$ cat src/rtl/uart_rx_param.sv
// uart_rx_param: parametrised UART receiver for the host serial link.
// Two-FF input synchroniser, mid-bit sampling, start-glitch rejection,
// framing and overrun detection, one-word valid/ready output buffer.
// Optional parity checking is built when UART_RX_PARITY_EN is defined;
// without it the frame is start, DATA_BITS, stop and parity_err_o is 0.
//
// state    | meaning
// ---------+--------------------------------------------------------
// S_IDLE   | line idle, waiting for a low level on rx_s
// S_START  | timing to the middle of the start bit, re-checking it
// S_DATA   | sampling DATA_BITS data bits, LSB first
// S_PARITY | sampling the parity bit (UART_RX_PARITY_EN only)
// S_STOP   | sampling the stop bit, delivering or rejecting the word
// S_BRK    | stop bit was low; waiting for the line to return high
module uart_rx_param #(
    parameter int CLK_HZ     = 48000000,
    parameter int BAUD       = 57600,
    parameter int DATA_BITS  = 8,
    parameter int PARITY_ODD = 0
) (
    input  logic                 clk,
    input  logic                 rst,
    input  logic                 rx_i,
    output logic [DATA_BITS-1:0] rx_data_o,
    output logic                 rx_valid_o,
    input  logic                 rx_ready_i,
    output logic                 frame_err_o,
    output logic                 parity_err_o,
    output logic                 overrun_o,
    input  logic                 overrun_clr_i,
    output logic                 busy_o
);

    localparam int CLKS_PER_BIT = CLK_HZ / BAUD;
    localparam int HALF_BIT     = CLKS_PER_BIT / 2;
    localparam int CNT_W        = $clog2(CLKS_PER_BIT);
    localparam int IDX_W        = $clog2(DATA_BITS + 1);

    localparam logic [CNT_W-1:0] CNT_FULL = CNT_W'(CLKS_PER_BIT - 1);
    localparam logic [CNT_W-1:0] CNT_HALF = CNT_W'(HALF_BIT - 1);
    localparam logic [IDX_W-1:0] IDX_LAST = IDX_W'(DATA_BITS - 1);

    // Reject parameter sets the datapath was not sized for.
    if (DATA_BITS < 5 || DATA_BITS > 9 || PARITY_ODD < 0 || PARITY_ODD > 1 ||
        CLKS_PER_BIT < 4) begin : g_bad_param
        $error("uart_rx_param: unsupported parameter set");
    end

    typedef enum logic [2:0] {
        S_IDLE,
        S_START,
        S_DATA,
        S_PARITY,
        S_STOP,
        S_BRK
    } state_t;

    state_t                 state;
    logic                   rx_meta;
    logic                   rx_s;
    logic [CNT_W-1:0]       cnt;
    logic [IDX_W-1:0]       idx;
    logic [DATA_BITS-1:0]   shift;
    logic                   par_ok;
    logic                   deliver;

`ifdef UART_RX_PARITY_EN
    logic                   par_bit;

    // Data plus parity bit must have the configured overall sense.
    assign par_ok = (^shift ^ par_bit) == (PARITY_ODD != 0);
`else
    assign par_ok       = 1'b1;
    assign parity_err_o = 1'b0;
`endif

    // A word is handed over only on a good stop bit with good parity.
    assign deliver = (state == S_STOP) && (cnt == CNT_FULL) && rx_s && par_ok;
    assign busy_o  = (state != S_IDLE);

    // Two-FF synchroniser; resets to the idle-high line level.
    always_ff @(posedge clk) begin
        if (rst) begin
            rx_meta <= 1'b1;
            rx_s    <= 1'b1;
        end else begin
            rx_meta <= rx_i;
            rx_s    <= rx_meta;
        end
    end

    // Receive FSM with output buffer, error pulses and sticky overrun.
    always_ff @(posedge clk) begin
        if (rst) begin
            state       <= S_IDLE;
            cnt         <= '0;
            idx         <= '0;
            shift       <= '0;
            rx_data_o   <= '0;
            rx_valid_o  <= 1'b0;
            frame_err_o <= 1'b0;
            overrun_o   <= 1'b0;
`ifdef UART_RX_PARITY_EN
            par_bit      <= 1'b0;
            parity_err_o <= 1'b0;
`endif
        end else begin
            frame_err_o <= 1'b0;
`ifdef UART_RX_PARITY_EN
            parity_err_o <= 1'b0;
`endif
            case (state)
                S_IDLE: begin
                    cnt <= '0;
                    idx <= '0;
                    if (!rx_s) begin
                        state <= S_START;
                    end
                end
                S_START: begin
                    if (cnt == CNT_HALF) begin
                        cnt   <= '0;
                        state <= rx_s ? S_IDLE : S_DATA;
                    end else begin
                        cnt <= cnt + 1'b1;
                    end
                end
                S_DATA: begin
                    if (cnt == CNT_FULL) begin
                        cnt   <= '0;
                        // LSB arrives first, so shift right from the top.
                        shift <= {rx_s, shift[DATA_BITS-1:1]};
                        if (idx == IDX_LAST) begin
                            idx <= '0;
`ifdef UART_RX_PARITY_EN
                            state <= S_PARITY;
`else
                            state <= S_STOP;
`endif
                        end else begin
                            idx <= idx + 1'b1;
                        end
                    end else begin
                        cnt <= cnt + 1'b1;
                    end
                end
`ifdef UART_RX_PARITY_EN
                S_PARITY: begin
                    if (cnt == CNT_FULL) begin
                        cnt     <= '0;
                        par_bit <= rx_s;
                        state   <= S_STOP;
                    end else begin
                        cnt <= cnt + 1'b1;
                    end
                end
`endif
                S_STOP: begin
                    if (cnt == CNT_FULL) begin
                        cnt <= '0;
                        if (rx_s) begin
                            state <= S_IDLE;
`ifdef UART_RX_PARITY_EN
                            parity_err_o <= !par_ok;
`endif
                        end else begin
                            frame_err_o <= 1'b1;
                            state       <= S_BRK;
                        end
                    end else begin
                        cnt <= cnt + 1'b1;
                    end
                end
                S_BRK: begin
                    if (rx_s) begin
                        state <= S_IDLE;
                    end
                end
                default: state <= S_IDLE;
            endcase

            // Clear first so that a same-cycle overrun set takes priority.
            if (overrun_clr_i) begin
                overrun_o <= 1'b0;
            end

            if (deliver) begin
                if (!rx_valid_o || rx_ready_i) begin
                    rx_data_o  <= shift;
                    rx_valid_o <= 1'b1;
                end else begin
                    overrun_o <= 1'b1;
                end
            end else if (rx_valid_o && rx_ready_i) begin
                rx_valid_o <= 1'b0;
            end
        end
    end

endmodule
$ cat config.mk
export PLATFORM = asap7
export DESIGN_NAME = uart_rx_param
export DESIGN_NICKNAME = d
export VERILOG_FILES = /design/src/rtl/uart_rx_param.sv
export SDC_FILE = /design/constraint.sdc
export NUM_CORES = 1
export LEC_CHECK = 0
export BUFFER_PORTS_ARGS = -buffer_cell BUFx4_ASAP7_75t_R
export CORE_ASPECT_RATIO = 0.9
export CORE_MARGIN = 1
export CORE_UTILIZATION = 50
export CORNER = WC
export CTS_CLUSTER_DIAMETER = 50
export CTS_CLUSTER_SIZE = 25
export DETAILED_ROUTE_END_ITERATION = 8
export PLACE_DENSITY = 0.73
export SLEW_MARGIN = 20
export SYNTH_ARGS = -nofsm -noshare
export SYNTH_HDL_FRONTEND = slang
export SYNTH_SLANG_ARGS = --single-unit
$ cat constraint.sdc
# times in ps, capacitances in fF
create_clock -name clk -period 450 [get_ports clk]
set_clock_uncertainty 15 [all_clocks]
set_input_delay 45 -clock clk [delete_from_list [all_inputs] [get_ports clk]]
set_output_delay 45 -clock clk [all_outputs]
set_load 10 [all_outputs]
==> metrics, run 1 <==
flops & latches, synth 38; synth top area cells DFFHQNx1, NAND2x1, OA211x2; die height 9.024 µm; Net count, final 234; Mapped Cells 215; M2 WL 164 µm; DRT iter0 DRCs 24; P&R area growth vs syn 9.949%; Slew Limit Headroom 0.3377; post-synthesis sequential area ratio 0.4043; Worst R2R Path Depth 6; Synth Cell Area 27.41 µm²; final setup TNS 0 ps; Critical Path Fanout Max 6; Setup CP Type flop to flop; clk slew on worst S/H paths 53 ps; TritonCTS clock tree done; worst min path class input port to flop; Tmin final 436.6 ps; Worst path slowest cell DFFHQNx1; total number of vias 1676; Synth cell types 31; Worst Setup End Kind flop; Vias per Instance 5.986; synthesis warning total 1; # IOs 18; cell row count 25; WP data required 497 ps; wire length on M4 29 µm; routability cong. 0.4908; fraction of layout cells with a size suffix above 1 0.3957; WHS Path Cells 4; Slew Viols, Final 0; final-report hold violation count 0; Highest Signal Layer M5; PortBufs 16; crit share post-route 0.9702; share of the synthesized area in the top cell type 0.4043; CP startpoint kind flop; Initial Util 0.5222; worst-skew pair later-pin latency 80 ps; grt ovf 0; P_leak 427.5 nW; RSZ-0062 raised after global routing no; per-cell routed wire length 1.343 µm; status finished, final reports clean; syn avg cell area 0.1275 µm²; pwr/cell area 4777 nW/µm²; CTS max path bufs 2; root buf cell BUFx2; CTS buffer count 5; Pre-antenna DRT Iters 2; CTS Sinks 38; syn_nets 220; WL final 376 µm; pin count of the biggest net entering global routing 23; Yosys top cell by area DFFHQNx1; DR DRC count 0; # fillers 267; antenna cells 0; total die area 88.47 µm²; Core Region 52.49 µm²; Final setup viols 0; Max Cap Viol 0; final hold slack 10.55 ps; Total Routing Usage GR 0.05594; first-pass GRT wire length 629 µm; Critical Path AT 484 ps; VDD IR max 1.150 mV; CP cell instances MAJx2, INVx1, OR4x1, OR3x1, XNOR2x1, AND2x2; worst slew pin tran 211.9 ps; flop2flop setup slack 13 ps; Die W 9.804 µm; ANT nets after route 0; hpwl dp 275.1 µm; Max Fclk 2291 MHz; M3 WL 173 µm; Critical Path Max Stage Delay 124 ps; H-Tree Level Count 2; number of global-route vias before repair 1497
sequential cells by signal (all words and copies together), names as in the netlist:
signal,flops
cnt,10
frame_err_o,1
idx,4
overrun_o,1
rx_data_o,8
rx_meta,1
rx_s,1
rx_valid_o,1
shift,8
state,3
critical path: cells and delay by family (launching register included):
| family | cells | cell delay, ps |
|---|---|---|
| flops | 1 | 124 |
| xor+xnor | 1 | 19 |
| simple gates | 3 | 164 |
| fa+ha+maj | 1 | 71 |
| buf+inv | 1 | 25 |
placed cells by master (no fill, tap or decap), drive strengths merged:
master and instances:
AND2 11, OAI22 1, AOI21 2, OAI21 7, NAND2 28, OR2 6, XOR2 2, OA21 3
AO21 5, BUF 41, AND3 7, AND4 6, MAJ 1, AND5 1, DFFHQN 38, OR5 2
OR4 2, OR3 5, NOR2 8, TIELO 1, XNOR2 6, INV 29, OA211 18
final timing paths:
path / to / from
min: overrun_o / overrun_clr_i
max reg2reg: cnt[9] / state[2]
min reg2reg: rx_s / rx_meta
max: cnt[9] / state[2]
Yosys cell counts, drive strengths merged:
master,count
AND5,1
BUF,26
OAI21,7
OR2,6
OA21,3
INV,29
AND3,7
AND4,6
AND2,11
TIELO,1
OR5,2
AOI21,2
OR3,5
MAJ,1
OAI22,1
NAND2,28
OR4,2
XOR2,2
DFFHQN,38
AO21,5
OA211,18
NOR2,8
XNOR2,6
layout make-up:
cell class	instances	area (µm²)	area share
multi-input combinational	121	12.58	0.4175
tap	50	1.458	0.04838
tie	1	0.04374	0.001451
clock buffer	8	0.7582	0.02516
inverter	29	1.298	0.04306
timing repair buffer	33	2.916	0.09676
sequential	38	11.08	0.3677
report_power, final:
part | switching (mW) | internal [mW] | leakage (nW)
Combinational | 0.00962 | 0.00689 | 319
Sequential | 0.00127 | 0.0794 | 97.2
Clock | 0.0254 | 0.0210 | 11.8
Total | 0.0363 | 0.107 | 427
cell families (layout without fill, tap and decap cells):
group / Yosys count / in the layout / synth area share
buffers and inverters: 55 / 70 / 0.1372
other: 1 / 1 / 0.001596
flip-flops: 38 / 38 / 0.4043
XOR/XNOR: 8 / 8 / 0.04787
AO/OA/AOI/OAI: 36 / 36 / 0.1479
adder cells (fa/ha/maj): 1 / 1 / 0.004787
AND/OR/NAND/NOR: 76 / 76 / 0.2564
what timing repair did:
action / in CTS / in global routing
resized for setup: 0 / 1
hold buffers: 5 / 0
endpoints found under the hold margin: 5 / 0
setup buffers: 0 / 1
setup endpoints to repair: 0 / 4
routing by layer:
layer	vias up	GRT usage
M1	705	-
M4	14	0.02364
M7	-	0
M6	0	0
M5	0	0.01798
M3	61	0.1027
M2	896	0.1284
metrics by stage:
stage               cell area [µm²]  instances    util  setup slack [ps]  power, mW
floorplan                     27.41        215       -             16.05    0.09823
global placement              28.88        266  0.5503             17.98     0.1003
CTS                           30.01        279  0.5717             4.826     0.1437
detailed placement            28.88        266  0.5503             14.95     0.1003
global route                  30.14        280  0.5742            0.5678     0.1476
finish                        30.14        280  0.5742             13.43     0.1440
(Power assumes the default switching activity.)
==> inputs of run 2 (changes only) <==
- PLACE_DENSITY: 0.73 -> 0.7
- clock period: 450 -> 550 ps (I/O delays scaled with it)
==> run 2 against run 1 <==
Register-to-register slack improved by 68 ps. Critical endpoint is now idx[3]. Sequential power decreased by 17%. Global-route usage increased by 0.11 points. Worst setup slack improved by 68 ps. Hold slack got worse by 1.3 ps. Die area unchanged. Final cell count decreased by 5.0%. Clock power decreased by 19%. Highest routed layer unchanged. Largest cell class unchanged. Via count decreased by 4.2%. Sequential share of layout area increased by 1.4 points. Critical path type unchanged. Routed wire length decreased by 0.53%. Maximum frequency decreased by 6.8%.
==> metrics, run 2 (same netlist as run 1, synthesis figures left out) <==
Net count, final 220; Finished Cell Area 29.01 µm²; Slew Limit Headroom 0.3726; Initial Util 0.5222; WL final 374 µm; per-cell routed wire length 1.406 µm; clk slew on worst S/H paths 51 ps; reg2reg start state[0]; final-report hold violation count 0; pin count of the biggest net entering global routing 23; Hold Crit Start rx_ready_i; Pre-antenna DRT Iters 2; Worst Setup End Kind flop; most frequent cells in the layout DFFHQNx1, INVx1, NAND2x1, OA211x2, BUFx4; Largest Register cnt; Max Fclk 2134 MHz; Final setup viols 0; Regs by FF count cnt x10, rx_data_o x8, shift x8; # IOs 18; VDD IR max 0.8808 mV; Setup crit start state[0]; RSZ-0062 raised after global routing no; Worst path slowest cell DFFHQNx1; worst slew pin tran 200.8 ps; placed cells 255; pwr/cell area 4013 nW/µm²; Max Cap Viol 0; total number of vias 1605; worst min path class input port to flop; PortBufs 16; Critical Path Max Stage Delay 137 ps; Post-CTS Setup Inserts 0; status finished, final reports clean; Critical Path Fanout Max 12; CP cell instances NAND2x2, OR2x2, OR5x1, NAND2x1, AO21x2, NOR2x1; pre-CTS WS 86.47 ps; fraction of layout cells with a size suffix above 1 0.3519; TritonCTS clock tree done; H-Tree Level Count 2; routability cong. 0.4845; first-pass GRT wire length 656 µm; grt ovf 0; P&R area growth vs syn 5.853%; CTS Sinks 38; Final Non-Filler Cells 266; Setup CP Type flop to flop; post_cts resized 0; cell row count 25; Tmin final 468.6 ps; antenna cells 0; max FFs per register 10; Slew Viols, Final 0; final setup TNS 0 ps; hpwl dp 290.8 µm; Critical Path AT 531 ps; root buf cell BUFx2; CTS max path bufs 2; WP data required 612 ps; commonest non-fill, non-tap cell in the layout DFFHQNx1; Vias per Instance 6.034; Total Routing Usage GR 0.05709; CP startpoint kind flop; die height 9.024 µm; final hold slack 9.208 ps; DP Area 28.04 µm²; DR DRC count 0; fin util 0.5528; CTS buffer count 5; crit share post-route 0.8520; ANT nets after route 0; number of global-route vias before repair 1581; Setup WS post-layout 81.38 ps; total die area 88.47 µm²; total power 116.4 µW; DRT iter0 DRCs 15; Core Region 52.49 µm²; Die W 9.804 µm; worst-skew pair later-pin latency 78 ps; P_leak 401.8 nW; flop2flop setup slack 81 ps
==> run 2: changes by cell type in the layout (fill, tap and decap cells not counted) <==
| cell | before | now |
|---|---|---|
| NOR2x1 | 7 | 8 |
| NOR2x2 | 1 | 0 |
| BUFx5 | 1 | 0 |
| BUFx2 | 22 | 9 |
==> run 2: final cells by class <==
cell class | count | area (µm²)
timing repair buffer | 19 | 1.852
tap | 50 | 1.458
clock buffer | 8 | 0.7582
sequential | 38 | 11.08
fill | 278 | 23.47
tie | 1 | 0.04374
multi-input combinational | 121 | 12.52
inverter | 29 | 1.298
==> run 2: report_power, final <==
| part | internal [mW] | leakage, nW | switching, mW |
|---|---|---|---|
| registers | 0.0649 | 97.2 | 0.00152 |
| logic | 0.00509 | 293 | 0.00702 |
| clock network | 0.0172 | 11.8 | 0.0203 |
| total | 0.0872 | 402 | 0.0289 |
==> run 2: repair_timing <==
action / in CTS / in global routing
endpoints found under the hold margin: 3 / 1
hold buffers: 2 / 1
endpoints found under the setup margin: 0 / 0
==> run 2: path summary, 6_finish.rpt <==
kind / to / cells past startpoint
setup / recovery: idx[3] / 6
hold / removal: rx_valid_o / 3
setup reg to reg: idx[3] / 6
hold reg to reg: rx_s / 1
==> run 2: layer usage <==
layer  routed length (µm)  up-vias  global-route usage
M3                    186       58              0.1156
M4                     22       13             0.01955
M2                    156      857              0.1243
M7                      0        -                   0
M1                      -      677                   -
M6                      0        0                   0
M5                      7        0             0.01698
==> run 2: critical path, delay by kind of cell (launching register included) <==
family	cells	cell delay, ps
and+or+nand+nor	5	271
AOI/OAI and AO/OA	1	44
DFF	1	137
==> inputs of run 3 (changes only) <==
- PLACE_DENSITY: 0.7 -> 0.73
- clock period: 550 -> 520 ps (I/O delays scaled with it)
==> run 3 against run 2 <==
Critical path depth shrank 1. Die area is the same. Critical path type unchanged. Final cell count grew 1.1%. Core utilization grew 0.42 points. Global-route usage shrank 0.30 points. Power grew 5.5%. Combinational power grew 6%. Sequential share of layout area shrank 0.29 points. First-iteration DRC count grew 67%. Via count shrank 0.44%. Critical endpoint is now idx[1]. Hold slack is essentially flat.
==> metrics, run 3 (same netlist as run 1, synthesis figures left out) <==
status finished, final reports clean; Worst Setup End Kind flop; # IOs 18; Psw 30.12 µW; M2 Usage GRT 0.1179; RSZ-0062 raised after global routing no; DR DRC count 0; CP startpoint kind flop; antenna cells 0; H-Tree Level Count 2; WP data required 563 ps; Finished Cell Area 29.23 µm²; fin util 0.5569; total number of vias 1598; Net count, final 223; Core Region 52.49 µm²; combinational share of power 0.107; Setup CP Type flop to flop; routability cong. 0.4930; final setup TNS 0 ps; Slew Limit Headroom 0.3454; post_cts resized 0; hpwl dp 262.8 µm; PortBufs 16; per-cell routed wire length 1.346 µm; Critical Path Fanout Max 12; Initial Util 0.5222; first-pass GRT wire length 617 µm; pin count of the biggest net entering global routing 23; DRT iter0 DRCs 25; hold_buf cts 3; most frequent cells in the layout DFFHQNx1, INVx1, NAND2x1, OA211x2, BUFx4; cell row count 25; clk slew on worst S/H paths 53 ps; Int Power 92.29 µW; CTS max path bufs 2; die height 9.024 µm; GRT busiest layer M2; total die area 88.47 µm²; Vias per Instance 5.941; Total Routing Usage GR 0.05406; final-report hold violation count 0; final hold slack 9.242 ps; Regs by FF count cnt x10, rx_data_o x8, shift x8; flop2flop setup slack 59 ps; grt ovf 0; switching part of the total 0.2452; TritonCTS clock tree done; number of global-route vias before repair 1492; WL final 362 µm; Flop pwr share 0.573; total power 122.8 µW; Critical Path AT 503 ps; CTS Sinks 38; pwr/cell area 4201 nW/µm²; ANT nets after route 0; worst-skew pair later-pin latency 78 ps; Max Fclk 2171 MHz; worst slew pin tran 209.5 ps; P_leak 407.2 nW; Slew Viols, Final 0; crit share post-route 0.8857; VDD IR max 0.8958 mV; Largest Register cnt; Pre-antenna DRT Iters 2; CTS buffer count 5; DP Area 28.11 µm²; Tmin final 460.6 ps; Die W 9.804 µm; P&R area growth vs syn 6.650%; M4 usage 0.02227; root buf cell BUFx2; Post-CTS Setup Inserts 0; worst min path class input port to flop; commonest non-fill, non-tap cell in the layout DFFHQNx1; GR Layer Usage M3 0.1024; Final setup viols 0; clock share of power 0.320; Max Cap Viol 0; max FFs per register 10; fraction of layout cells with a size suffix above 1 0.3607
==> run 3: cell count changes in the layout (fill, tap and decap cells not counted), sizes merged <==
cell  delta
BUF      +3
==> run 3: routing by layer <==
metal  wire [µm]  share of wire
M7             0              0
M6             0              0
M5            12          0.033
M4            30          0.083
M3           165           0.46
M2           153           0.42
==> run 3: power by group through the flow <==
stage	registers, mW	clock network [mW]	logic (mW)
2_1_floorplan	0.0725	0	0.0126
3_3_place_gp	0.0733	0	0.0128
3_5_place_dp	0.0734	0	0.0127
4_1_cts	0.0704	0.0401	0.0131
5_1_grt	0.0705	0.0424	0.0138
6_report	0.0704	0.0394	0.0131
==> run 3: final timing paths <==
kind	startpoint	depth (start not counted)	endpoint
worst max-delay path	state[0]	5	idx[1]
worst min-delay path	rst	3	idx[0]
worst max register to register	state[0]	5	idx[1]
worst min register to register	rx_meta	1	rx_s
==> run 3: through the flow <==
stage,instances,setup WS [ps]
2_1_floorplan,215,86.05
3_3_place_gp,256,68.81
3_5_place_dp,256,65.42
4_1_cts,267,58.48
5_1_grt,269,42.23
6_report,269,59.41
==> run 3: final cells by class <==
| type | instances | area [µm²] |
|---|---|---|
| fillers | 291 | 23.26 |
| multi-input cells | 121 | 12.52 |
| flip-flops and latches | 38 | 11.08 |
| repair buffers | 22 | 2.070 |
| well taps | 50 | 1.458 |
| inverters | 29 | 1.298 |
| clock buffers | 8 | 0.7582 |
| tie cells | 1 | 0.04374 |
==> run 3: critical path: stages (launching register included) <==
cell	delay, ps
DFFHQNx1	137
NAND2x2	32
OR2x2	46
OR5x1	129
OAI21x1	31
AND4x1	48
